This run uses the ASAP7 PDK with modified .lib files. The gates' delay, capacitance and power values were changed, so the results differ from those of the original ASAP7. The other PDK files (.lef, .gds, wire RC) are unchanged.

==> src/rtl/aes_sbox_pkg.sv <==
// Shared definitions for the byte-serial SubWord stage: FSM encodings, AES
// constants and the GF(2^8) helpers behind the Sbox.
package aes_sbox_pkg;

  typedef enum logic [1:0] {
    IDLE = 2'd0,
    RUN  = 2'd1,
    DONE = 2'd2
  } state_e;

  localparam logic [7:0] SBOX_AFFINE_C  = 8'h63;
  localparam logic [7:0] SBOX_IAFFINE_C = 8'h05;
  localparam int         AES_WORD_BYTES = 4;

  // Multiply in GF(2^8) modulo x^8 + x^4 + x^3 + x + 1.
  function automatic logic [7:0] gf_mul(input logic [7:0] a, input logic [7:0] b);
    logic [7:0] p;
    logic [7:0] t;
    p = 8'h00;
    t = a;
    for (int k = 0; k < 8; k++) begin
      if (b[k]) p = p ^ t;
      t = {t[6:0], 1'b0} ^ (t[7] ? 8'h1b : 8'h00);
    end
    return p;
  endfunction

  // x^254 is the multiplicative inverse, and maps 0 to 0 as AES requires.
  function automatic logic [7:0] gf_inv(input logic [7:0] x);
    logic [7:0] r;
    r = x;
    for (int k = 0; k < 6; k++) r = gf_mul(gf_mul(r, r), x);
    return gf_mul(r, r);
  endfunction

  function automatic logic [7:0] affine(input logic [7:0] x);
    logic [7:0] b;
    for (int k = 0; k < 8; k++)
      b[k] = x[3'(k)] ^ x[3'(k + 4)] ^ x[3'(k + 5)] ^ x[3'(k + 6)] ^ x[3'(k + 7)]
             ^ SBOX_AFFINE_C[k];
    return b;
  endfunction

  function automatic logic [7:0] inv_affine(input logic [7:0] x);
    logic [7:0] b;
    for (int k = 0; k < 8; k++)
      b[k] = x[3'(k + 2)] ^ x[3'(k + 5)] ^ x[3'(k + 7)] ^ SBOX_IAFFINE_C[k];
    return b;
  endfunction

endpackage

==> src/rtl/aes_subword_serial_sbox.sv <==
// Single combinational AES S-box, forward or inverse selected per cycle.
module Sbox
  import aes_sbox_pkg::*;
(
  input  logic [7:0] i,
  input  logic       inverse,
  output logic [7:0] o
);

  assign o = inverse ? gf_inv(inv_affine(i)) : affine(gf_inv(i));

endmodule

==> src/rtl/aes_subword_serial.sv <==
// Byte-serial SubWord: streams one word's bytes through a single Sbox, one
// byte per cycle, and hands the substituted word downstream over valid/ready.
module aes_subword_serial
  import aes_sbox_pkg::*;
#(
  parameter int BYTES = AES_WORD_BYTES
) (
  input  logic               clk,
  input  logic               rst,
  input  logic               in_valid,
  output logic               in_ready,
  input  logic [8*BYTES-1:0] in_data,
  input  logic               in_inverse,
  output logic               out_valid,
  input  logic               out_ready,
  output logic [8*BYTES-1:0] out_data,
  output logic               out_inverse
);

  localparam int            CW       = (BYTES > 1) ? $clog2(BYTES) : 1;
  localparam logic [CW-1:0] CNT_LAST = CW'(BYTES - 1);

  state_e             state_q, state_d;
  logic [CW-1:0]      cnt_q, cnt_d;
  logic [8*BYTES-1:0] src_q, src_d;
  logic [8*BYTES-1:0] res_q, res_d;
  logic               mode_q, mode_d;
  logic               out_inv_q, out_inv_d;
  logic [7:0]         sbox_in;
  logic [7:0]         sbox_out;

  always_comb begin
    sbox_in = 8'h00;
    for (int k = 0; k < BYTES; k++)
      if (cnt_q == CW'(k)) sbox_in = src_q[8*k +: 8];
  end

  Sbox u_sbox (
    .i       (sbox_in),
    .inverse (mode_q),
    .o       (sbox_out)
  );

  always_comb begin
    state_d   = state_q;
    cnt_d     = cnt_q;
    src_d     = src_q;
    mode_d    = mode_q;
    res_d     = res_q;
    out_inv_d = out_inv_q;
    case (state_q)
      IDLE: begin
        if (in_valid) begin
          src_d   = in_data;
          mode_d  = in_inverse;
          cnt_d   = '0;
          state_d = RUN;
        end
      end
      RUN: begin
        for (int k = 0; k < BYTES; k++)
          if (cnt_q == CW'(k)) res_d[8*k +: 8] = sbox_out;
        // cnt holds at the last byte index so it never wraps.
        if (cnt_q == CNT_LAST) begin
          out_inv_d = mode_q;
          state_d   = DONE;
        end else begin
          cnt_d = cnt_q + 1'b1;
        end
      end
      DONE: begin
        if (out_ready) state_d = IDLE;
      end
      default: state_d = IDLE;
    endcase
  end

  always_ff @(posedge clk or posedge rst) begin
    if (rst) begin
      state_q   <= IDLE;
      cnt_q     <= '0;
      src_q     <= '0;
      res_q     <= '0;
      mode_q    <= 1'b0;
      out_inv_q <= 1'b0;
    end else begin
      state_q   <= state_d;
      cnt_q     <= cnt_d;
      src_q     <= src_d;
      res_q     <= res_d;
      mode_q    <= mode_d;
      out_inv_q <= out_inv_d;
    end
  end

  assign in_ready    = (state_q == IDLE) && !rst;
  assign out_valid   = (state_q == DONE);
  assign out_data    = res_q;
  assign out_inverse = out_inv_q;

endmodule
==> config.mk <==
export PLATFORM = asap7
export DESIGN_NAME = aes_subword_serial
export DESIGN_NICKNAME = d
export VERILOG_FILES = /design/src/rtl/aes_sbox_pkg.sv /design/src/rtl/aes_subword_serial_sbox.sv /design/src/rtl/aes_subword_serial.sv
export SDC_FILE = /design/constraint.sdc
export NUM_CORES = 1
export LEC_CHECK = 0
export BUFFER_PORTS_ARGS = -buffer_cell BUFx2_ASAP7_75t_R
export CORE_MARGIN = 1
export CORE_UTILIZATION = 30
export CORNER = TC
export DETAILED_ROUTE_END_ITERATION = 8
export PLACE_DENSITY = 0.48
export RECOVER_POWER = 25
export SYNTH_ARGS = -nofsm -noshare
export SYNTH_HDL_FRONTEND = slang
export SYNTH_SLANG_ARGS = --single-unit
export TC_NLDM_LIB_FILES = /design/modified/asap7sc7p5t_AO_RVT_TT_nldm_211120.lib /design/modified/asap7sc7p5t_INVBUF_RVT_TT_nldm_220122.lib /design/modified/asap7sc7p5t_OA_RVT_TT_nldm_211120.lib /design/modified/asap7sc7p5t_SIMPLE_RVT_TT_nldm_211120.lib /design/modified/asap7sc7p5t_SEQ_RVT_TT_nldm_220123.lib
==> constraint.sdc <==
# times in ps, capacitances in fF
create_clock -name clk -period 4470 [get_ports clk]
set_clock_uncertainty 15 [all_clocks]
set_input_delay 223.5 -clock clk [delete_from_list [all_inputs] [get_ports clk]]
set_output_delay 223.5 -clock clk [all_outputs]
set_load 2 [all_outputs]
==> asap7_excerpts/config.mk <==
# Excerpt of asap7/config.mk
# The design's config.mk overrides what is set with ?=.
export DONT_USE_CELLS          = *x1p*_ASAP7* *xp*_ASAP7*
export DONT_USE_CELLS          += SDF* ICG*
export PLACE_DENSITY ?= 0.60
export MIN_ROUTING_LAYER       ?= M2
export MIN_CLK_ROUTING_LAYER   ?= M4
export MAX_ROUTING_LAYER       ?= M7
==> asap7_excerpts/tech.lef <==
# Excerpt of asap7/lef/asap7_tech_1x_201209.lef
LAYER M2
  TYPE ROUTING ;
  DIRECTION HORIZONTAL ;
  WIDTH 0.018 ;
  PITCH 0.045 0.036 ;
END M2
LAYER M3
  TYPE ROUTING ;
  DIRECTION VERTICAL ;
  PITCH 0.036 ;
  WIDTH 0.018 ;
END M3
LAYER M4
  TYPE ROUTING ;
  DIRECTION HORIZONTAL ;
  PITCH 0.048 ;
  WIDTH 0.024 ;
END M4
LAYER M5
  TYPE ROUTING ;
  DIRECTION VERTICAL ;
  PITCH 0.048 ;
  WIDTH 0.024 ;
END M5
LAYER M6
  TYPE ROUTING ;
  DIRECTION HORIZONTAL ;
  PITCH 0.064 ;
  WIDTH 0.032 ;
END M6
LAYER M7
  TYPE ROUTING ;
  DIRECTION VERTICAL ;
  PITCH 0.064 ;
  WIDTH 0.032 ;
  TYPE ROUTING ;
  DIRECTION VERTICAL ;
END M7
# Excerpt of asap7/lef/asap7sc7p5t_28_R_1x_220121a.lef
SITE asap7sc7p5t
  CLASS CORE ;
  SIZE 0.054 BY 0.270 ;
END asap7sc7p5t
==> asap7_excerpts/setRC.tcl <==
# Excerpt of asap7/setRC.tcl
# kohm/um and fF/um, for estimates until the routed wires are extracted.
set_layer_rc -layer M2 -resistance 4.62311E-02 -capacitance 1.84542E-01
set_layer_rc -layer M3 -resistance 3.63251E-02 -capacitance 1.53955E-01
set_layer_rc -layer M4 -resistance 2.03083E-02 -capacitance 1.89434E-01
set_layer_rc -layer M5 -resistance 1.93005E-02 -capacitance 1.71593E-01
set_layer_rc -layer M6 -resistance 1.18619E-02 -capacitance 1.76146E-01
set_layer_rc -layer M7 -resistance 1.25311E-02 -capacitance 1.47030E-01
set_wire_rc -signal -resistance 3.23151E-02 -capacitance 1.73323E-01
set_wire_rc -clock -resistance 5.13971E-02 -capacitance 1.44549E-01
==> asap7_excerpts/modified/cells.lib <==
/* modified .lib: these are not the original PDK's values */
/* An excerpt, not the whole library; the values are the modified ones that the flow read. Cells:
   for some kinds of gate, the type with the most instances after synthesis of run 1. Some cells of
   the worst setup path after layout of run 1 are included. Delay tables are given for some arcs of
   that path, cut to the rows and columns near its slews and loads. Where several tables fit an
   arc's edges, the slowest sets its delay; tables that set no delay on this path are left out. The
   other tables are samples, cut to their first index points. Units and nominal conditions, the same
   in each file, are given once. Other cells, attributes and tables are omitted. */
/* /design/modified/asap7sc7p5t_AO_RVT_TT_nldm_211120.lib (modified) */
library (asap7sc7p5t_AO_RVT_TT_nldm_211120) {
  delay_model : table_lookup;
  capacitive_load_unit (1,ff);
  leakage_power_unit : "1pW";
  time_unit : "1ps";
  voltage_unit : "1V";
  nom_voltage : 0.7;
  lu_table_template (delay_template_7x7_x1) {
    variable_1 : input_net_transition;
    variable_2 : total_output_net_capacitance;
  }
  cell (AO211x2_ASAP7_75t_R) {
    area : 0.23328;
    pin (Y) {
      direction : output;
      function : "(A1 * A2) + (B) + (C)";
      timing () {
        related_pin : "C";
        timing_sense : positive_unate;
        timing_type : combinational;
        when : "(A1 * !A2 * !B)";
        cell_rise (delay_template_7x7_x1) {
          index_1 ("160, 320");
          index_2 ("2.88, 5.76");
          values ( \
            "67.826, 75.8056", \
            "89.4602, 98.1644" \
          );
        }
      }
    }
    pin (A1) {
      direction : input;
      capacitance : 1.00416;
    }
    pin (A2) {
      direction : input;
      capacitance : 0.946153;
    }
    pin (B) {
      direction : input;
      capacitance : 0.910349;
    }
    pin (C) {
      direction : input;
      capacitance : 0.954455;
    }
  }
  cell (AO21x1_ASAP7_75t_R) {
    area : 0.08748;
    leakage_power () {
      value : 66.7332;
    }
    pin (Y) {
      direction : output;
      function : "(A1 * A2) + (B)";
    }
    pin (A1) {
      direction : input;
      capacitance : 0.617188;
    }
    pin (A2) {
      direction : input;
      capacitance : 0.632722;
    }
    pin (B) {
      direction : input;
      capacitance : 0.633518;
    }
  }
}
/* /design/modified/asap7sc7p5t_INVBUF_RVT_TT_nldm_220122.lib (modified) */
library (asap7sc7p5t_INVBUF_RVT_TT_nldm_211120) {
  lu_table_template (delay_template_7x7_x1) {
    variable_1 : input_net_transition;
    variable_2 : total_output_net_capacitance;
  }
  cell (BUFx3_ASAP7_75t_R) {
    area : 0.08748;
    pin (Y) {
      direction : output;
      function : "A";
      timing () {
        related_pin : "A";
        timing_sense : positive_unate;
        timing_type : combinational;
        cell_rise (delay_template_7x7_x1) {
          index_1 ("20, 40");
          index_2 ("23.04, 46.08");
          values ( \
            "52.1334, 83.8975", \
            "57.8018, 89.4142" \
          );
        }
      }
    }
    pin (A) {
      direction : input;
      capacitance : 0.535152;
    }
  }
  cell (BUFx8_ASAP7_75t_R) {
    area : 0.17496;
    leakage_power () {
      value : 448.839;
    }
    pin (Y) {
      direction : output;
      function : "A";
    }
    pin (A) {
      direction : input;
      capacitance : 0.724238;
    }
  }
  cell (INVx1_ASAP7_75t_R) {
    area : 0.04374;
    leakage_power () {
      value : 29.6721;
    }
    pin (Y) {
      direction : output;
      function : "!A";
      timing () {
        related_pin : "A";
        timing_sense : negative_unate;
        timing_type : combinational;
        cell_rise (delay_template_7x7_x1) {
          index_1 ("40, 80, 160, 320");
          index_2 ("0.72, 1.44, 2.88, 5.76, 11.52, 23.04, 46.08");
          values ( \
            "15.6899, 20.6986, 28.2361, 39.9619, 62.513, 107.798, 198.791", \
            "21.0838, 28.1233, 38.7407, 54.3196, 77.9532, 123.03, 213.516", \
            "28.5652, 38.3047, 53.061, 74.7708, 106.1, 154.007, 243.749", \
            "38.8422, 52.0426, 72.259, 102.852, 146.785, 210.057, 305.864" \
          );
        }
      }
    }
    pin (A) {
      direction : input;
      capacitance : 0.557935;
    }
  }
}
/* /design/modified/asap7sc7p5t_OA_RVT_TT_nldm_211120.lib (modified) */
library (asap7sc7p5t_OA_RVT_TT_nldm_211120) {
  lu_table_template (delay_template_7x7_x1) {
    variable_1 : input_net_transition;
    variable_2 : total_output_net_capacitance;
  }
  cell (OA21x2_ASAP7_75t_R) {
    area : 0.10206;
    leakage_power () {
      value : 115.584;
    }
    pin (Y) {
      direction : output;
      function : "(A1 * B) + (A2 * B)";
      timing () {
        related_pin : "B";
        timing_sense : positive_unate;
        timing_type : combinational;
        when : "(A1 * !A2)";
        cell_rise (delay_template_7x7_x1) {
          index_1 ("80, 160, 320");
          index_2 ("1.44, 2.88");
          values ( \
            "54.5048, 60.3811", \
            "67.6251, 73.7799", \
            "84.9376, 91.7298" \
          );
        }
      }
    }
    pin (A1) {
      direction : input;
      capacitance : 0.504762;
    }
    pin (A2) {
      direction : input;
      capacitance : 0.532251;
    }
    pin (B) {
      direction : input;
      capacitance : 0.521115;
    }
  }
}
/* /design/modified/asap7sc7p5t_SIMPLE_RVT_TT_nldm_211120.lib (modified) */
library (asap7sc7p5t_SIMPLE_RVT_TT_nldm_211120) {
  lu_table_template (delay_template_7x7_x1) {
    variable_1 : input_net_transition;
    variable_2 : total_output_net_capacitance;
  }
  power_lut_template (power_template_7x7_x1) {
    variable_1 : input_transition_time;
    variable_2 : total_output_net_capacitance;
  }
  cell (AND2x2_ASAP7_75t_R) {
    area : 0.08748;
    leakage_power () {
      value : 100.357;
    }
    pin (Y) {
      direction : output;
      function : "(A * B)";
      internal_power () {
        related_pin : "B";
        rise_power (power_template_7x7_x1) {
          index_1 ("5, 10");
          index_2 ("1.44, 2.88");
          values ( \
            "0.150583, 0.157401", \
            "0.147675, 0.154417" \
          );
        }
      }
    }
    pin (A) {
      direction : input;
      capacitance : 0.352828;
    }
    pin (B) {
      direction : input;
      capacitance : 0.384215;
    }
  }
  cell (AND2x4_ASAP7_75t_R) {
    area : 0.1458;
    pin (Y) {
      direction : output;
      function : "(A * B)";
      timing () {
        related_pin : "B";
        timing_sense : positive_unate;
        timing_type : combinational;
        cell_rise (delay_template_7x7_x1) {
          index_1 ("20, 40, 80");
          index_2 ("2.88, 5.76");
          values ( \
            "33.663, 38.8054", \
            "40.7125, 45.9837", \
            "50.076, 55.3992" \
          );
        }
      }
    }
    pin (A) {
      direction : input;
      capacitance : 0.746659;
    }
    pin (B) {
      direction : input;
      capacitance : 0.720084;
    }
  }
  cell (FAx1_ASAP7_75t_R) {
    area : 0.20412;
    leakage_power () {
      value : 186.726;
    }
    pin (CON) {
      direction : output;
      function : "(!A * !B) + (!A * !CI) + (!B * !CI)";
      timing () {
        related_pin : "A";
        timing_sense : negative_unate;
        timing_type : combinational;
        cell_rise (delay_template_7x7_x1) {
          index_1 ("5, 10");
          index_2 ("0.72, 1.44");
          values ( \
            "22.538, 29.1494", \
            "24.4153, 31.0899" \
          );
        }
      }
    }
    pin (SN) {
      direction : output;
      function : "(A * B * !CI) + (A * !B * CI) + (!A * B * CI) + (!A * !B * !CI)";
    }
    pin (A) {
      direction : input;
      capacitance : 1.73561;
    }
    pin (B) {
      direction : input;
      capacitance : 1.89687;
    }
    pin (CI) {
      direction : input;
      capacitance : 1.41974;
    }
  }
  cell (NAND2x1_ASAP7_75t_R) {
    area : 0.08748;
    leakage_power () {
      value : 99.4467;
    }
    pin (Y) {
      direction : output;
      function : "(!A) + (!B)";
    }
    pin (A) {
      direction : input;
      capacitance : 0.821852;
    }
    pin (B) {
      direction : input;
      capacitance : 0.821975;
    }
  }
  cell (NAND2x2_ASAP7_75t_R) {
    area : 0.1458;
    pin (Y) {
      direction : output;
      function : "(!A) + (!B)";
      timing () {
        related_pin : "B";
        timing_sense : negative_unate;
        timing_type : combinational;
        cell_fall (delay_template_7x7_x1) {
          index_1 ("20, 40, 80");
          index_2 ("1.44, 2.88, 5.76");
          values ( \
            "9.7447, 12.4781, 16.8083", \
            "12.2593, 16.0423, 21.9377", \
            "15.2162, 20.2694, 28.323" \
          );
        }
      }
    }
    pin (A) {
      direction : input;
      capacitance : 1.5953;
    }
    pin (B) {
      direction : input;
      capacitance : 1.6928;
    }
  }
  cell (NOR2x1_ASAP7_75t_R) {
    area : 0.08748;
    leakage_power () {
      value : 46.7758;
    }
    pin (Y) {
      direction : output;
      function : "(!A * !B)";
      timing () {
        related_pin : "A";
        timing_sense : negative_unate;
        timing_type : combinational;
        cell_rise (delay_template_7x7_x1) {
          index_1 ("5, 10, 20");
          index_2 ("0.72, 1.44, 2.88");
          values ( \
            "10.1608, 13.2324, 19.2834", \
            "11.8069, 14.9027, 20.9853", \
            "14.4205, 17.8654, 23.9805" \
          );
        }
      }
    }
    pin (A) {
      direction : input;
      capacitance : 0.941278;
    }
    pin (B) {
      direction : input;
      capacitance : 0.956149;
    }
  }
  cell (OR3x1_ASAP7_75t_R) {
    area : 0.08748;
    leakage_power () {
      value : 66.187;
    }
    pin (Y) {
      direction : output;
      function : "(A) + (B) + (C)";
    }
    pin (A) {
      direction : input;
      capacitance : 0.65066;
    }
    pin (B) {
      direction : input;
      capacitance : 0.608368;
    }
    pin (C) {
      direction : input;
      capacitance : 0.608683;
    }
  }
  cell (OR4x1_ASAP7_75t_R) {
    area : 0.10206;
    pin (Y) {
      direction : output;
      function : "(A) + (B) + (C) + (D)";
      timing () {
        related_pin : "D";
        timing_sense : positive_unate;
        timing_type : combinational;
        cell_fall (delay_template_7x7_x1) {
          index_1 ("20, 40");
          index_2 ("0.72, 1.44");
          values ( \
            "51.4137, 56.7165", \
            "55.8496, 61.1369" \
          );
        }
      }
    }
    pin (A) {
      direction : input;
      capacitance : 0.655793;
    }
    pin (B) {
      direction : input;
      capacitance : 0.60704;
    }
    pin (C) {
      direction : input;
      capacitance : 0.602555;
    }
    pin (D) {
      direction : input;
      capacitance : 0.623955;
    }
  }
  cell (TIEHIx1_ASAP7_75t_R) {
    area : 0.04374;
    leakage_power () {
      value : 0.464721;
    }
    pin (H) {
      direction : output;
      function : "1";
    }
  }
  cell (XNOR2x2_ASAP7_75t_R) {
    area : 0.16038;
    leakage_power () {
      value : 272.018;
    }
    pin (Y) {
      direction : output;
      function : "(A * B) + (!A * !B)";
      internal_power () {
        related_pin : "B";
        when : "!A";
        rise_power (power_template_7x7_x1) {
          index_1 ("5, 10, 20");
          index_2 ("1.44, 2.88, 5.76");
          values ( \
            "0.288918, 0.293542, 0.298086", \
            "0.286582, 0.291015, 0.295392", \
            "0.283142, 0.287575, 0.292202" \
          );
        }
      }
    }
    pin (A) {
      direction : input;
      capacitance : 0.739218;
    }
    pin (B) {
      direction : input;
      capacitance : 0.714664;
    }
  }
  cell (XOR2x1_ASAP7_75t_R) {
    area : 0.17496;
    pin (Y) {
      direction : output;
      function : "(A * !B) + (!A * B)";
      timing () {
        related_pin : "B";
        timing_sense : positive_unate;
        timing_type : combinational;
        when : "!A";
        cell_rise (delay_template_7x7_x1) {
          index_1 ("40, 80");
          index_2 ("5.76, 11.52, 23.04");
          values ( \
            "75.5115, 111.651, 184.006", \
            "85.0382, 121.163, 193.62" \
          );
        }
      }
    }
    pin (A) {
      direction : input;
      capacitance : 1.15444;
    }
    pin (B) {
      direction : input;
      capacitance : 1.15716;
    }
  }
}
/* /design/modified/asap7sc7p5t_SEQ_RVT_TT_nldm_220123.lib (modified) */
library (asap7sc7p5t_SEQ_RVT_TT_nldm_220123) {
  lu_table_template (delay_template_7x7) {
    variable_1 : input_net_transition;
    variable_2 : total_output_net_capacitance;
  }
  power_lut_template (passive_power_template_7x1) {
    variable_1 : input_transition_time;
  }
  cell (DFFASRHQNx1_ASAP7_75t_R) {
    area : 0.37908;
    leakage_power () {
      value : 173.133;
    }
    pin (QN) {
      direction : output;
      function : "IQN";
      timing () {
        related_pin : "CLK";
        timing_sense : non_unate;
        timing_type : rising_edge;
        cell_fall (delay_template_7x7) {
          index_1 ("5, 10, 20");
          index_2 ("0.72, 1.44");
          values ( \
            "68.5344, 76.1542", \
            "70.7764, 78.4138", \
            "75.1746, 82.8141" \
          );
        }
      }
    }
    pin (CLK) {
      direction : input;
      capacitance : 0.499931;
      internal_power () {
        when : "(!D * !RESETN * !SETN * !QN)";
        rise_power (passive_power_template_7x1) {
          index_1 ("5, 10, 20");
          values ( \
            "0.160208, 0.158465, 0.155537" \
          );
        }
      }
    }
    pin (D) {
      direction : input;
      capacitance : 0.606613;
    }
    pin (RESETN) {
      direction : input;
      capacitance : 0.798973;
    }
    pin (SETN) {
      direction : input;
      capacitance : 1.16581;
    }
    ff (IQN,IQNN) {
      clear : "!SETN";
      clocked_on : "CLK";
      next_state : "!D";
      preset : "!RESETN";
    }
  }
}
(results with the modified .lib)
======== Word-level counts from Yosys, hierarchy flattened ========
Index checks and enable logic that the tools add are counted.
word-level totals
  register bits after elaboration ......... 70
  input bits .............................. 37
  output and inout bits ................... 35
  logic and storage cells ................. 698
cells by class
  add/subtract/negate cells ............... 1
  eq/ne operators ......................... 9
  mux-type cells .......................... 343
  bitwise operators ....................... 324
  reductions and logical operators ........ 12
operators with widths
  cell                   number
  $xor A8 B8 Y8          303
  $mux W8                169
  $mux W5                157
  $xor A8 B5 Y8          6
  $mux W4                9
  $xor A4 B4 Y4          8
  $mux W2                5
  $reduce_and A2 Y1      5
  $xor A8 B7 Y8          1
  $eq A2 B2 Y1 const B   3
  $mux W6                1
  $ne A2 B2 Y1 const B   3
  $pmux W2 S3            1
  $reduce_and A3 Y1      2
  $xor A5 B6 Y6          1
  $eq A2 B1 Y1 const B   2
  $logic_not A2 Y1       2
  $pmux W2 S2            1
  $xor A1 B1 Y1          4
  $add A2 B1 Y2 const B  1
  $ne A2 B1 Y1 const B   1
  $reduce_bool A2 Y1     1
  $logic_and A1 B1 Y1    1
  $logic_not A1 Y1       1
  $not A1 Y1             1

======== Logic depth before layout (Yosys ltp) ========
Gate-level depths: netlist of run 1.
  word-level depth ........................ 216
  gate-level depth with buffers ........... 66
  gate-level depth less buffers ........... 60

======== Modules after synthesis ========
A second synthesis of run 1 with hierarchy kept.
unflattened totals
  cells, all modules ...................... 1952
  area total of the unflattened synthesis .. 244.507 um^2
by module, submodules not included
  module              instances  cells an instance  area each (um^2)  sequential area each (um^2)
  Sbox                1          1603               193.316           0.000
  aes_subword_serial  1          349                51.190            26.536

======== Worst setup path after synthesis of run 1 ========
OpenSTA, ideal clock, no wires.
  path type ............................... reg2reg
  from .................................... reg cnt_q[1]
  to ...................................... reg res_q[25] (netlist: out_data[25])
  library setup time ...................... 30.1 ps
  data arrival time ....................... 3128.3 ps
  data required time ...................... 4424.9 ps
  slack ................................... 1296.5 ps
  cell stages (with the launch flop) ...... 63
  path buffers ............................ 3
  period minus slack after synthesis ...... 3173.5 ps
  cell sequence ........................... DFFASRHQNx1 AND2x4 AO211x2 OA211x2 BUFx6f OA211x2 OA21x2 XNOR2x1 XNOR2x1 XNOR2x1 XNOR2x1 OA21x2 OR2x6 XNOR2x1 XOR2x2 OA211x2 OR3x2 BUFx6f [... 27 more ...] XNOR2x1 XNOR2x1 XNOR2x1 XNOR2x2 XNOR2x1 XNOR2x2 XOR2x1 OA21x2 XNOR2x1 XNOR2x2 XNOR2x2 XNOR2x1 XNOR2x1 XNOR2x1 XNOR2x1 XNOR2x1 AND2x4 OA22x2
on the way
  cells in the longest elaborated chain, start to end .. 208
  elaborated cells between the ends (all ways) .. 661
  those cells by class .................... 3 x eq/ne; 336 x mux; 320 x bitwise; 2 x reduce/logical
ends and longest elaborated chain
  element                                   line                                    text
  from (decl)                               aes_subword_serial.sv:24                logic [CW-1:0] cnt_q, cnt_d;
  from (signal assigned)                    aes_subword_serial.sv:88                cnt_q <= cnt_d;
  $logic_not A2 Y1                          aes_subword_serial.sv:35                if (cnt_q == CW'(k)) sbox_in = src_q[8*k +: 8];
  $mux W8 (4 in a row)                      aes_subword_serial.sv:35
  $mux W5, or another cell as far along     aes_sbox_pkg.sv:23                      t = {t[6:0], 1'b0} ^ (t[7] ? 8'h1b : 8'h00);
  $xor A8 B8 Y8 (on tied branches)          aes_sbox_pkg.sv:23, aes_sbox_pkg.sv:22
  $xor A8 B8 Y8 or $mux W8 (tied branches)  aes_sbox_pkg.sv:22                      if (b[k]) p = p ^ t;
  $mux W8 or $xor A8 B8 Y8 (tied branches)  aes_sbox_pkg.sv:22
  $xor A8 B8 Y8 or $mux W8 (tied branches)  aes_sbox_pkg.sv:22
  $mux W8 or $xor A8 B8 Y8 (tied branches)  aes_sbox_pkg.sv:22
  [... 189 more ...]                        -
  $xor A4 B4 Y4                             aes_sbox_pkg.sv:22
  $mux W4                                   aes_sbox_pkg.sv:22
  $xor A4 B4 Y4                             aes_sbox_pkg.sv:22
  $mux W4                                   aes_sbox_pkg.sv:22
  $xor A4 B4 Y4                             aes_sbox_pkg.sv:22
  $mux W4                                   aes_sbox_pkg.sv:22
  $not A1 Y1 (no line)                      -
  $mux W8                                   aes_subword_serial_sbox.sv:10           assign o = inverse ? gf_inv(inv_affine(i)) : affine(gf_inv(i));
  to (signal assigned)                      aes_subword_serial.sv:90                res_q <= res_d;
  to (decl)                                 aes_subword_serial.sv:26                logic [8*BYTES-1:0] res_q, res_d;
Parallel ways exist; a longest one is shown, timed or not.
A chain may end at the register's enable or synchronous reset.

======== Worst setup path in the final report of run 1 ========
  from .................................... reg cnt_q[0]
  to ...................................... reg res_q[1] (netlist: out_data[1])
on the way
  cells in the longest elaborated chain, start to end .. 208
  elaborated cells between the ends (all ways) .. 661
  those cells by class .................... 3 x eq/ne; 336 x mux; 320 x bitwise; 2 x reduce/logical
ends and longest elaborated chain
  element                                   line
  $logic_not A2 Y1                          aes_subword_serial.sv:35, aes_subword_serial.sv:62
  $mux W8 (4 in a row)                      aes_subword_serial.sv:35
  $mux W5, or another cell as far along     aes_sbox_pkg.sv:23
  $xor A8 B8 Y8 (on tied branches)          aes_sbox_pkg.sv:23, aes_sbox_pkg.sv:22
  $xor A8 B8 Y8 or $mux W8 (tied branches)  aes_sbox_pkg.sv:22
  $mux W8 or $xor A8 B8 Y8 (tied branches)  aes_sbox_pkg.sv:22
  $xor A8 B8 Y8 or $mux W8 (tied branches)  aes_sbox_pkg.sv:22
  $mux W8 or $xor A8 B8 Y8 (tied branches)  aes_sbox_pkg.sv:22
  [... 189 more ...]                        -
  $xor A4 B4 Y4                             aes_sbox_pkg.sv:22
  $mux W4                                   aes_sbox_pkg.sv:22
  $xor A4 B4 Y4                             aes_sbox_pkg.sv:22
  $mux W4                                   aes_sbox_pkg.sv:22
  $xor A4 B4 Y4                             aes_sbox_pkg.sv:22
  $mux W4                                   aes_sbox_pkg.sv:22
  $not A1 Y1 (no line)                      -
  $mux W8                                   aes_subword_serial_sbox.sv:10
Parallel ways exist; a longest one is shown, timed or not.

======== Cells and area after synthesis of run 1, for the excerpt's cell types ========
instances and area
  library cell                   number  area of all instances (um^2)
  XNOR2x2                        359     57.576
  AND2x2                         203     17.758
  NAND2x1                        145     12.685
  AO21x1                         138     12.072
  OA21x2                         121     12.349
  DFFASRHQNx1                    70      26.536
  INVx1                          66      2.887
  OR3x1                          65      5.686
  NOR2x1                         39      3.412
  BUFx8                          38      6.648
  AO211x2                        35      8.165
  AND2x4                         23      3.353
  OR4x1                          12      1.225
  BUFx3                          5       0.437
  XOR2x1                         4       0.700
  NAND2x2                        3       0.437
  FAx1                           1       0.204
  TIEHIx1                        1       0.044
  types not in the excerpt (42)  619     82.873
  total                          1947    255.048

======== Worst setup path after layout of run 1, arc by arc ========
Extracted parasitics: loads include the wires, and delays are computed at the effective capacitance, not at the whole load.
start of the path
  path type ............................... reg2reg
  clock arrival at the launching flip-flop .. 55.8 ps
arcs
  library cell       arc      edges       input wire delay (ps)  slew at the input (ps)  fanout  output load (fF)  cell delay (ps)  output arrival (ps)
  DFFASRHQNx1        CLK->QN  rise->fall  0.0                    17.7                    1       0.55              72.3             128.1
  BUFx3              A->Y     fall->fall  0.0                    25.1                    20      20.68             46.1             174.3
  INVx1              A->Y     fall->rise  2.6                    58.1                    16      17.03             89.6             266.5
  AO211x2            C->Y     rise->rise  3.6                    161.8                   6       5.15              74.1             344.1
  NAND2x2            B->Y     rise->fall  0.7                    37.1                    1       0.55              9.7              354.5
  BUFx3              A->Y     fall->fall  0.0                    10.7                    58      48.60             68.4             422.9
  INVx1              A->Y     fall->rise  5.4                    132.9                   1       0.55              23.9             452.3
  BUFx3              A->Y     rise->rise  0.0                    28.5                    26      25.73             55.2             507.5
  XNOR2x2            B->Y     rise->fall  5.0                    90.2                    2       1.44              79.5             592.1
  OR4x1              D->Y     fall->fall  0.1                    21.3                    1       0.67              51.3             643.5
  AO32x1             A3->Y    fall->fall  0.1                    18.8                    1       1.05              41.2             684.7
  XNOR2x2            A->Y     fall->rise  0.1                    17.7                    1       2.30              55.6             740.4
  [... 38 more ...]  -        -           -                      -                       -       -                 -                -
  XOR2x1             B->Y     rise->rise  1.2                    56.3                    7       5.79              79.3             3158.2
  OA21x2             B->Y     rise->rise  0.5                    99.3                    1       1.42              57.6             3216.2
  XNOR2x1            B->Y     rise->rise  0.1                    21.2                    1       0.96              38.7             3255.0
  XNOR2x2            A->Y     rise->fall  0.1                    31.2                    1       0.78              64.3             3319.5
  XNOR2x2            A->Y     fall->rise  0.1                    15.6                    1       1.29              51.1             3370.6
  XNOR2x1            A->Y     rise->rise  0.1                    19.1                    1       1.47              41.4             3412.1
  XNOR2x1            A->Y     rise->rise  0.2                    36.0                    1       1.46              48.7             3461.1
  XNOR2x1            B->Y     rise->rise  0.2                    39.8                    1       1.39              46.4             3507.7
  XNOR2x1            B->Y     rise->rise  0.1                    36.4                    1       1.34              45.1             3552.9
  XNOR2x1            B->Y     rise->rise  0.1                    41.6                    1       0.88              44.4             3597.4
  AND2x4             B->Y     rise->rise  0.1                    30.6                    4       2.65              36.9             3634.4
  OA21x2             A1->Y    rise->rise  0.3                    19.8                    1       0.71              36.9             3671.7
end of the path
  data arrival time ....................... 3671.7 ps
  data required time ...................... 4488.0 ps
  slack ................................... 816.3 ps

(results with the modified .lib)
==> impl_metrics.xml, run 1 <==
<?xml version="1.0" encoding="UTF-8"?>
<metrics>
  <group name="synth">
    <metric name="post_synth_arst_share" unit="%">100.0</metric>
    <metric name="synth_area_leader_cell" unit="">XNOR2x2</metric>
    <metric name="post_synth_top_cells" unit="">359 x XNOR2x2, 203 x AND2x2, 145 x NAND2x1, 138 x AO21x1, 121 x OA21x2</metric>
    <metric name="most_used_dff_post_synth" unit="">DFFASRHQNx1</metric>
    <metric name="synth_top_area_share" unit="%">22.57</metric>
    <metric name="synth-seq-cells" unit="">70</metric>
    <metric name="synth_cell_type_count" unit="">60</metric>
    <metric name="yosysMostFrequentCell" unit="">XNOR2x2</metric>
    <metric name="synthTopCellsByArea" unit="">XNOR2x2 23%, DFFASRHQNx1 10%, AND2x2 7.0%</metric>
    <metric name="synth_area" unit="µm²">255.0</metric>
    <metric name="postSynthCellCount" unit="">1947</metric>
    <metric name="ys_warn_count" unit="">1</metric>
    <metric name="synth.yosys.seq_area_share" unit="%">10.40</metric>
    <metric name="synthesis.area_per_instance" unit="µm²">0.1310</metric>
  </group>
  <group name="drt">
    <metric name="m4_wirelength" unit="µm">331</metric>
    <metric name="drc" unit="">0</metric>
    <metric name="m3_length" unit="µm">3140</metric>
    <metric name="drt_iter0_markers" unit="">411</metric>
    <metric name="routedLengthm2" unit="µm">2681</metric>
    <metric name="ant_nets" unit="">0</metric>
    <metric name="drt-pass1-iter-count" unit="">5</metric>
    <metric name="avgViaCountPerCell" unit="">7.734</metric>
    <metric name="routed_wire_length_per_instance" unit="µm">2.719</metric>
    <metric name="total_number_of_vias" unit="">17626</metric>
    <metric name="drt_wl_total" unit="µm">6196</metric>
  </group>
  <group name="sta">
    <metric name="tightest_slew" unit="ps">257.5</metric>
    <metric name="post-route-min-period" unit="ps">3654</metric>
    <metric name="max_slew_margin" unit="%">19.54</metric>
    <metric name="finalSetupTns" unit="ps">0</metric>
    <metric name="final-hold-violation-count" unit="">0</metric>
    <metric name="timing.final.max_slew_violations" unit="">0</metric>
    <metric name="max_clock_freq" unit="MHz">273.7</metric>
    <metric name="setup_violations" unit="">0</metric>
    <metric name="post-route-period-util" unit="%">81.74</metric>
    <metric name="grt_setup_unrepaired" unit="">false</metric>
  </group>
  <group name="worst_setup_path">
    <metric name="crit-reg2reg-capture" unit="">out_data[1]$_DFFE_PP0P_</metric>
    <metric name="critical_path_required" unit="ps">4488</metric>
    <metric name="slowest_delay" unit="ps">112</metric>
    <metric name="crit_fanout" unit="">58</metric>
    <metric name="ff_to_ff_path_depth" unit="">61</metric>
    <metric name="crit_type" unit="">reg2reg</metric>
    <metric name="r2r-start" unit="">cnt_q[0]$_DFFE_PP0P_</metric>
    <metric name="timing.critical_path.arrival" unit="ps">3672</metric>
    <metric name="cp_num_buf_inv" unit="">5</metric>
    <metric name="reg2reg_slack" unit="ps">816</metric>
    <metric name="cp_top_family" unit="">XOR/XNOR gates</metric>
    <metric name="critical_path.slowest_cell" unit="">XOR2x1</metric>
    <metric name="capturing_element_type_of_the_critical_path" unit="">flip-flop</metric>
    <metric name="critPathMostFrequentCell" unit="">XNOR2x1</metric>
    <metric name="timing.critical_path.from_type" unit="">flip-flop</metric>
  </group>
  <group name="run_status">
    <metric name="run_status" unit="">complete, no violations</metric>
  </group>
  <group name="global_route">
    <metric name="grt_pass1_wl" unit="µm">9332</metric>
    <metric name="number_of_global_route_vias_before_repair" unit="">15914</metric>
    <metric name="overall_track_demand_over_capacity_in_global_routing" unit="%">7.536</metric>
    <metric name="grt-ovfl-total" unit="">0</metric>
    <metric name="grt_start_max_net_pins" unit="">68</metric>
  </group>
  <group name="min_path">
    <metric name="min_delay_path_depth" unit="">1</metric>
    <metric name="timing.hold.worst.class" unit="">reg2reg</metric>
    <metric name="hold-path-endpoint" unit="">out_data[2]$_DFFE_PP0P_</metric>
    <metric name="hold_start" unit="">out_data[2]$_DFFE_PP0P_</metric>
  </group>
  <group name="clock_network">
    <metric name="ctsLongestPathBuffers" unit="">2</metric>
    <metric name="hold_buffers" unit="">0</metric>
    <metric name="insertion_delay" unit="ps">56</metric>
    <metric name="tritoncts_clock_tree" unit="">done</metric>
    <metric name="cts.reportedPaths.clkPinSlew" unit="ps">18</metric>
    <metric name="cts-root-buf" unit="">BUFx8</metric>
    <metric name="cts_num_sinks" unit="">70</metric>
    <metric name="postCtsSetupBuffers" unit="">0</metric>
    <metric name="tritoncts.num_buffers" unit="">9</metric>
    <metric name="htree_levels" unit="">3</metric>
    <metric name="post_cts.resized_instances" unit="">0</metric>
  </group>
  <group name="finish">
    <metric name="count_of_fill_cells_added_during_filler_insertion" unit="">3943</metric>
    <metric name="synth_to_layout_area_growth" unit="%">2.127</metric>
    <metric name="finalInstanceArea" unit="µm²">260.5</metric>
    <metric name="diodes" unit="">0</metric>
    <metric name="register_area" unit="µm²">26.54</metric>
    <metric name="multi_input_area" unit="µm²">210.8</metric>
    <metric name="drive_gt1_share" unit="%">51.57</metric>
    <metric name="nNetsFinal" unit="">2045</metric>
  </group>
  <group name="placed_design">
    <metric name="sum_of_net_half_perimeters_after_detailed_placement" unit="µm">4515</metric>
    <metric name="port_buffers" unit="">71</metric>
    <metric name="placement.cell_area" unit="µm²">257.8</metric>
    <metric name="place_congestion" unit="">0.5618</metric>
  </group>
  <group name="die">
    <metric name="design.core.area" unit="µm²">840.9</metric>
    <metric name="floorplan.initialDensity" unit="%">30.33</metric>
    <metric name="fp-row-count" unit="">107</metric>
    <metric name="die_ar" unit="µm²">970.8</metric>
    <metric name="ios" unit="">72</metric>
    <metric name="die_width" unit="µm">31.16</metric>
    <metric name="die_y" unit="µm">31.16</metric>
  </group>
  <group name="job">
    <metric name="cap_violations" unit="">0</metric>
  </group>
</metrics>
-- cell type report --
class	count	area share (%)
timing repair buffer	84	2.441
clock inverter	4	0.2351
clock buffer	11	0.8060
sequential	70	10.19
inverter	70	1.237
multi-input combinational	1702	80.92
tie	70	1.175
tap	268	3.000
-- per-stage QoR --
step	instances	hold slack (ps)	setup slack [ps]	utilization (%)
floorplan	2016	59.57	1297	-
global placement	2264	64.18	904.9	30.66
detailed placement	2264	63.67	876.0	30.66
CTS	2279	64.36	865.9	30.98
global route	2279	67.86	696.8	30.98
finish	2279	64.92	816.3	30.98
-- worst max path at each step --
stage	start	endpoint	slack, ps	depth (start not counted)
6_report	cnt_q[0]$_DFFE_PP0P_	out_data[1]$_DFFE_PP0P_	816	61
3_5_place_dp	cnt_q[0]$_DFFE_PP0P_	out_data[25]$_DFFE_PP0P_	876	61
3_3_place_gp	cnt_q[0]$_DFFE_PP0P_	out_data[25]$_DFFE_PP0P_	905	61
4_1_cts	cnt_q[0]$_DFFE_PP0P_	out_data[1]$_DFFE_PP0P_	866	61
2_1_floorplan	cnt_q[1]$_DFFE_PP0P_	out_data[25]$_DFFE_PP0P_	1297	62
5_1_grt	cnt_q[0]$_DFFE_PP0P_	out_data[1]$_DFFE_PP0P_	697	61
-- state kept, by name, summed over array words and instances (netlist names) --
name	count
mode_q	1
out_inverse	1
src_q	32
cnt_q	2
state_q	2
out_data	32
-- cell families (layout without fill, tap and decap cells) --
kind of cell / after synthesis / count (layout) / share of synthesized area, %
AND/OR/NAND/NOR: 684 / 684 / 26.03
XOR/XNOR: 509 / 509 / 32.57
AO/OA/AOI/OAI: 507 / 507 / 23.91
buffers and inverters: 174 / 169 / 6.934
flip-flops: 70 / 70 / 10.40
adder cells (fa/ha/maj): 2 / 2 / 0.1315
other: 1 / 70 / 0.01715
-- routing by layer --
metal	GRT usage [%]	up-vias	share of wire [%]
M1	-	6554	-
M3	16.00	797	51
M7	0	-	0
M5	0.4957	0	0.69
M2	18.90	10215	43
M4	0.8122	60	5.3
M6	0	0	0
-- placed cells by master (no fill, tap or decap), types with 51 or more instances in the layout --
master,count
XNOR2x2,359
AND2x2,203
NAND2x1,145
AO21x1,138
OA21x2,121
XNOR2x1,95
AND3x1,84
BUFx2,72
DFFASRHQNx1,70
TIEHIx1,70
INVx1,67
OR3x1,65
XOR2x2,51
Power of run 1 is not shown: default switching activity piles up to over one toggle a cycle in this logic, so the estimate is an artifact.
==> inputs of run 2 (changes only) <==
--- a/config.mk
+++ b/config.mk
@@ -10,7 +10,7 @@
 export CORE_UTILIZATION = 30
 export CORNER = TC
 export DETAILED_ROUTE_END_ITERATION = 8
-export PLACE_DENSITY = 0.48
+export PLACE_DENSITY = 0.49
 export RECOVER_POWER = 25
 export SYNTH_ARGS = -nofsm -noshare
 export SYNTH_HDL_FRONTEND = slang
==> constraint.sdc (replaced) <==
# times in ps, capacitances in fF
create_clock -name clk -period 3320 [get_ports clk]
set_clock_uncertainty 15 [all_clocks]
set_input_delay 166 -clock clk [delete_from_list [all_inputs] [get_ports clk]]
set_output_delay 166 -clock clk [all_outputs]
set_load 2 [all_outputs]
(results with the modified .lib)
==> impl_metrics.xml, run 2 (synthesized netlist as in run 1, its figures left out) <==
<?xml version="1.0" encoding="UTF-8"?>
<metrics>
  <group name="finish">
    <metric name="mostFrequentLayoutCells" unit="">359 x XNOR2x2, 200 x AND2x2, 160 x BUFx3</metric>
    <metric name="most_common_cell_after_layout_fill_and_taps_aside" unit="">XNOR2x2</metric>
    <metric name="diodes" unit="">0</metric>
    <metric name="drive_gt1_share" unit="%">55.60</metric>
    <metric name="nNetsFinal" unit="">2212</metric>
    <metric name="final_core_util" unit="%">32.91</metric>
    <metric name="synth_to_layout_area_growth" unit="%">8.506</metric>
  </group>
  <group name="clock_network">
    <metric name="insertion_delay" unit="ps">56</metric>
    <metric name="htree_levels" unit="">3</metric>
    <metric name="cts-root-buf" unit="">BUFx8</metric>
    <metric name="tritoncts_clock_tree" unit="">done</metric>
    <metric name="cts.reportedPaths.clkPinSlew" unit="ps">18</metric>
    <metric name="ctsLongestPathBuffers" unit="">2</metric>
    <metric name="tritoncts.num_buffers" unit="">9</metric>
    <metric name="cts_num_sinks" unit="">70</metric>
  </group>
  <group name="die">
    <metric name="fp-row-count" unit="">107</metric>
    <metric name="die_ar" unit="µm²">970.8</metric>
    <metric name="die_width" unit="µm">31.16</metric>
    <metric name="design.core.area" unit="µm²">840.9</metric>
    <metric name="die_y" unit="µm">31.16</metric>
    <metric name="ios" unit="">72</metric>
    <metric name="floorplan.initialDensity" unit="%">30.33</metric>
  </group>
  <group name="global_route">
    <metric name="overall_track_demand_over_capacity_in_global_routing" unit="%">7.511</metric>
    <metric name="number_of_global_route_vias_before_repair" unit="">16128</metric>
    <metric name="grt_start_max_net_pins" unit="">52</metric>
    <metric name="grt-ovfl-total" unit="">0</metric>
    <metric name="grt_pass1_wl" unit="µm">9317</metric>
  </group>
  <group name="job">
    <metric name="cap_violations" unit="">0</metric>
  </group>
  <group name="worst_setup_path">
    <metric name="reg2reg_slack" unit="ps">68</metric>
    <metric name="crit_type" unit="">reg2reg</metric>
    <metric name="critPathMostFrequentCell" unit="">XNOR2x2</metric>
    <metric name="capturing_element_type_of_the_critical_path" unit="">flip-flop</metric>
    <metric name="critical_path_required" unit="ps">3337</metric>
    <metric name="critical_path.slowest_cell" unit="">DFFASRHQNx1</metric>
    <metric name="timing.critical_path.from_type" unit="">flip-flop</metric>
    <metric name="crit_fanout" unit="">22</metric>
    <metric name="slowest_delay" unit="ps">84</metric>
    <metric name="timing.critical_path.arrival" unit="ps">3269</metric>
  </group>
  <group name="drt">
    <metric name="total_number_of_vias" unit="">18371</metric>
    <metric name="avgViaCountPerCell" unit="">7.511</metric>
    <metric name="routed_wire_length_per_instance" unit="µm">2.567</metric>
    <metric name="ant_nets" unit="">0</metric>
    <metric name="drt-pass1-iter-count" unit="">4</metric>
    <metric name="drt_iter0_markers" unit="">359</metric>
    <metric name="drc" unit="">0</metric>
    <metric name="drt_wl_total" unit="µm">6279</metric>
  </group>
  <group name="sta">
    <metric name="max_slew_margin" unit="%">24.90</metric>
    <metric name="max_clock_freq" unit="MHz">307.5</metric>
    <metric name="setup_slack" unit="ps">68.11</metric>
    <metric name="tightest_slew" unit="ps">240.3</metric>
    <metric name="setup_violations" unit="">0</metric>
    <metric name="final-hold-violation-count" unit="">0</metric>
    <metric name="timing.final.max_slew_violations" unit="">0</metric>
    <metric name="post-route-period-util" unit="%">97.95</metric>
    <metric name="post-route-min-period" unit="ps">3252</metric>
  </group>
  <group name="placed_design">
    <metric name="place_congestion" unit="">0.5661</metric>
    <metric name="sum_of_net_half_perimeters_after_detailed_placement" unit="µm">4643</metric>
    <metric name="pre_cts_slack" unit="ps">-69.58</metric>
    <metric name="port_buffers" unit="">71</metric>
  </group>
  <group name="min_path">
    <metric name="timing.hold.worst.class" unit="">reg2reg</metric>
  </group>
  <group name="run_status">
    <metric name="run_status" unit="">complete, no violations</metric>
  </group>
</metrics>
## run 2: repair_timing
| action | in CTS | in global routing |
|---|---|---|
| setup endpoints to repair | 16 | 16 |
| pin swaps | 19 | 61 |
| hold buffers | 0 | 0 |
| gates resized for setup | 3 | 18 |
| setup buffers | 31 | 105 |
## run 2: path summary, 6_finish.rpt
check                      cells after the start                       end                     from
max                                           65   out_data[3]$_DFFE_PP0P_     cnt_q[1]$_DFFE_PP0P_
max reg2reg                                   65   out_data[3]$_DFFE_PP0P_     cnt_q[1]$_DFFE_PP0P_
min                                            1   out_data[2]$_DFFE_PP0P_  out_data[2]$_DFFE_PP0P_
max in group asynchronous                      3     src_q[19]$_DFFE_PP0P_                      rst
min in group asynchronous                      2  out_data[18]$_DFFE_PP0P_                      rst
min reg2reg                                    1   out_data[2]$_DFFE_PP0P_  out_data[2]$_DFFE_PP0P_
## run 2: layout make-up
| cell class | count | area (µm²) |
|---|---|---|
| flip-flops and latches | 70 | 26.54 |
| clock buffers | 12 | 2.537 |
| repair buffers | 251 | 22.02 |
| fillers | 4104 | 564.1 |
| clock inverters | 3 | 0.3353 |
| well taps | 268 | 7.815 |
| tie cells | 70 | 3.062 |
| inverters | 70 | 3.310 |
| multi-input cells | 1702 | 211.1 |
## run 2: routing by layer
layer | share of wire (%) | routed length [µm] | global-route usage, % | up-vias
M1 | - | - | - | 6889
M2 | 44 | 2754 | 19.15 | 10649
M3 | 50 | 3139 | 15.64 | 774
M4 | 5.6 | 350 | 0.8954 | 59
M5 | 0.54 | 34 | 0.4502 | 0
M6 | 0 | 0 | 0 | 0
M7 | 0 | 0 | 0 | -
## run 2: critical path: cells and delay by family, from the launching register on
| family | cells | cell delay (ps) |
|---|---|---|
| AOI/OAI and AO/OA | 10 | 429 |
| buffers and inverters | 7 | 221 |
| and+or+nand+nor | 17 | 709 |
| xor gates and xnor gates | 31 | 1746 |
| DFF | 1 | 84 |
## run 2: stage by stage
step / cells / TNS [ps] / instance area [µm²] / hold slack, ps
floorplan: 2016 / 0 / 258.1 / 59.57
global placement: 2295 / -768.5 / 260.7 / 63.10
detailed placement: 2295 / -777.9 / 260.7 / 64.08
CTS: 2341 / 0 / 266.7 / 63.47
global route: 2446 / -31.24 / 276.7 / 65.70
finish: 2446 / 0 / 276.7 / 62.74
Power of run 2 is left out for the same reason.
==> inputs of run 3 (changes only) <==
--- a/config.mk
+++ b/config.mk
@@ -12,6 +12,7 @@
 export DETAILED_ROUTE_END_ITERATION = 8
 export PLACE_DENSITY = 0.49
 export RECOVER_POWER = 25
+export REMOVE_ABC_BUFFERS = 1
 export SYNTH_ARGS = -nofsm -noshare
 export SYNTH_HDL_FRONTEND = slang
 export SYNTH_SLANG_ARGS = --single-unit
(results with the modified .lib)
==> impl_metrics.xml, run 3 (synthesized netlist as in run 1, its figures left out) <==
<?xml version="1.0" encoding="UTF-8"?>
<metrics>
  <group name="run_status">
    <metric name="run_status" unit="">complete, no violations</metric>
  </group>
  <group name="drt">
    <metric name="drt_wl_total" unit="µm">6288</metric>
    <metric name="avgViaCountPerCell" unit="">7.574</metric>
    <metric name="ant_nets" unit="">0</metric>
    <metric name="drt-pass1-iter-count" unit="">4</metric>
    <metric name="drc" unit="">0</metric>
    <metric name="total_number_of_vias" unit="">18457</metric>
    <metric name="routed_wire_length_per_instance" unit="µm">2.580</metric>
    <metric name="drt_iter0_markers" unit="">387</metric>
  </group>
  <group name="sta">
    <metric name="max_slew_margin" unit="%">0.9336</metric>
    <metric name="max_clock_freq" unit="MHz">308.1</metric>
    <metric name="timing.final.max_slew_violations" unit="">0</metric>
    <metric name="post-route-period-util" unit="%">97.75</metric>
    <metric name="post-route-min-period" unit="ps">3245</metric>
    <metric name="setup_violations" unit="">0</metric>
    <metric name="final-hold-violation-count" unit="">0</metric>
    <metric name="tightest_slew" unit="ps">317.0</metric>
  </group>
  <group name="finish">
    <metric name="post_layout_instance_count_excluding_filler_cells" unit="">2437</metric>
    <metric name="most_common_cell_after_layout_fill_and_taps_aside" unit="">XNOR2x2</metric>
    <metric name="nNetsFinal" unit="">2202</metric>
    <metric name="synth_to_layout_area_growth" unit="%">8.409</metric>
    <metric name="drive_gt1_share" unit="%">55.42</metric>
    <metric name="finalInstanceArea" unit="µm²">276.5</metric>
    <metric name="count_of_fill_cells_added_during_filler_insertion" unit="">4060</metric>
    <metric name="diodes" unit="">0</metric>
    <metric name="mostFrequentLayoutCells" unit="">359 x XNOR2x2, 200 x AND2x2, 151 x BUFx3</metric>
  </group>
  <group name="worst_setup_path">
    <metric name="slowest_delay" unit="ps">84</metric>
    <metric name="crit_fanout" unit="">27</metric>
    <metric name="reg2reg_slack" unit="ps">75</metric>
    <metric name="critical_path_required" unit="ps">3338</metric>
    <metric name="cp_top_family" unit="">XOR/XNOR gates</metric>
    <metric name="timing.critical_path.arrival" unit="ps">3264</metric>
    <metric name="capturing_element_type_of_the_critical_path" unit="">flip-flop</metric>
    <metric name="crit_path_start" unit="">cnt_q[1]$_DFFE_PP0P_</metric>
    <metric name="r2r-start" unit="">cnt_q[1]$_DFFE_PP0P_</metric>
    <metric name="ff_to_ff_path_depth" unit="">65</metric>
    <metric name="critical_path.slowest_cell" unit="">DFFASRHQNx1</metric>
    <metric name="timing.critical_path.from_type" unit="">flip-flop</metric>
    <metric name="crit_type" unit="">reg2reg</metric>
    <metric name="crit-reg2reg-capture" unit="">out_data[3]$_DFFE_PP0P_</metric>
    <metric name="cp_num_buf_inv" unit="">7</metric>
    <metric name="critPathMostFrequentCell" unit="">XNOR2x2</metric>
  </group>
  <group name="die">
    <metric name="fp-row-count" unit="">107</metric>
    <metric name="ios" unit="">72</metric>
    <metric name="floorplan.initialDensity" unit="%">30.33</metric>
    <metric name="die_ar" unit="µm²">970.8</metric>
    <metric name="die_width" unit="µm">31.16</metric>
    <metric name="die_y" unit="µm">31.16</metric>
    <metric name="design.core.area" unit="µm²">840.9</metric>
  </group>
  <group name="placed_design">
    <metric name="sum_of_net_half_perimeters_after_detailed_placement" unit="µm">4651</metric>
    <metric name="placement.cell_area" unit="µm²">260.9</metric>
    <metric name="place_congestion" unit="">0.5650</metric>
    <metric name="port_buffers" unit="">71</metric>
    <metric name="place.detailed.instances" unit="">2297</metric>
  </group>
  <group name="min_path">
    <metric name="hold_start" unit="">out_data[2]$_DFFE_PP0P_</metric>
    <metric name="min_delay_path_depth" unit="">1</metric>
    <metric name="hold-path-endpoint" unit="">out_data[2]$_DFFE_PP0P_</metric>
    <metric name="timing.hold.worst.class" unit="">reg2reg</metric>
  </group>
  <group name="global_route">
    <metric name="overall_track_demand_over_capacity_in_global_routing" unit="%">7.528</metric>
    <metric name="grt-ovfl-total" unit="">0</metric>
    <metric name="grt_start_max_net_pins" unit="">68</metric>
    <metric name="number_of_global_route_vias_before_repair" unit="">16156</metric>
    <metric name="grt_pass1_wl" unit="µm">9333</metric>
  </group>
  <group name="clock_network">
    <metric name="tritoncts.num_buffers" unit="">9</metric>
    <metric name="htree_levels" unit="">3</metric>
    <metric name="hold_buffers" unit="">0</metric>
    <metric name="insertion_delay" unit="ps">57</metric>
    <metric name="cts-root-buf" unit="">BUFx8</metric>
    <metric name="cts_num_sinks" unit="">70</metric>
    <metric name="ctsLongestPathBuffers" unit="">2</metric>
    <metric name="cts.reportedPaths.clkPinSlew" unit="ps">19</metric>
    <metric name="tritoncts_clock_tree" unit="">done</metric>
  </group>
  <group name="job">
    <metric name="cap_violations" unit="">0</metric>
  </group>
</metrics>
==> run 3: changes by cell type in the layout (fill, tap and decap cells not counted), moves of 2 or more <==
cell / change
BUFx3: -9
AND3x2: +2
BUFx6f: -4
CKINVDCx5p33: +2
==> run 3: worst register-to-register path, delay by kind of cell (launching register included) <==
| kind | cells | stage delay (ps) |
|---|---|---|
| xor gates and xnor gates | 31 | 1748 |
| and+or+nand+nor | 16 | 636 |
| AOI/OAI and AO/OA | 11 | 498 |
| buffers and inverters | 7 | 242 |
| DFF | 1 | 84 |
==> run 3: area by class of cell <==
| type | instances | area (µm²) | area share [%] |
|---|---|---|---|
| inverters | 70 | 3.528 | 1.276 |
| clock inverters | 4 | 0.8602 | 0.3111 |
| multi-input cells | 1703 | 211.2 | 76.38 |
| tie cells | 70 | 3.062 | 1.107 |
| flip-flops and latches | 70 | 26.54 | 9.597 |
| repair buffers | 240 | 20.97 | 7.583 |
| clock buffers | 12 | 2.537 | 0.9175 |
| well taps | 268 | 7.815 | 2.826 |
==> run 3: worst max path at each step <==
stage / endpoint / slack, ps / depth (start not counted)
6_report: out_data[3]$_DFFE_PP0P_ / 75 / 65
5_1_grt: out_data[19]$_DFFE_PP0P_ / -6 / 64
4_1_cts: out_data[11]$_DFFE_PP0P_ / 1 / 64
3_5_place_dp: out_data[11]$_DFFE_PP0P_ / -56 / 61
3_3_place_gp: out_data[2]$_DFFE_PP0P_ / -60 / 63
2_1_floorplan: out_data[25]$_DFFE_PP0P_ / -181 / 58
==> run 3: timing repair <==
item	4_1_cts	5_1_grt
endpoints found under the setup margin	12	16
pin swaps	11	54
setup buffers	20	103
cloned	0	1
resized for setup	1	22
==> run 3: stage by stage <==
step | setup TNS, ps | util [%] | setup slack [ps] | hold slack, ps
after floorplan | -2391 | - | -181.1 | 59.57
after global placement | -609.0 | 31.03 | -60.45 | 64.26
after detailed placement | -613.1 | 31.03 | -56.48 | 64.58
after CTS | 0 | 31.66 | 1.265 | 63.95
after global routing | -23.47 | 32.88 | -6.382 | 66.32
final | 0 | 32.88 | 74.68 | 62.22
==> run 3: metal layers <==
layer | global-route usage (%) | part of all wire (%) | wire, µm
M7 | 0 | 0 | 0
M6 | 0 | 0 | 0
M5 | 0.6857 | 0.84 | 53
M4 | 0.6577 | 5.6 | 352
M3 | 15.62 | 50 | 3148
M2 | 19.28 | 43 | 2733
Power of run 3 is left out for the same reason.
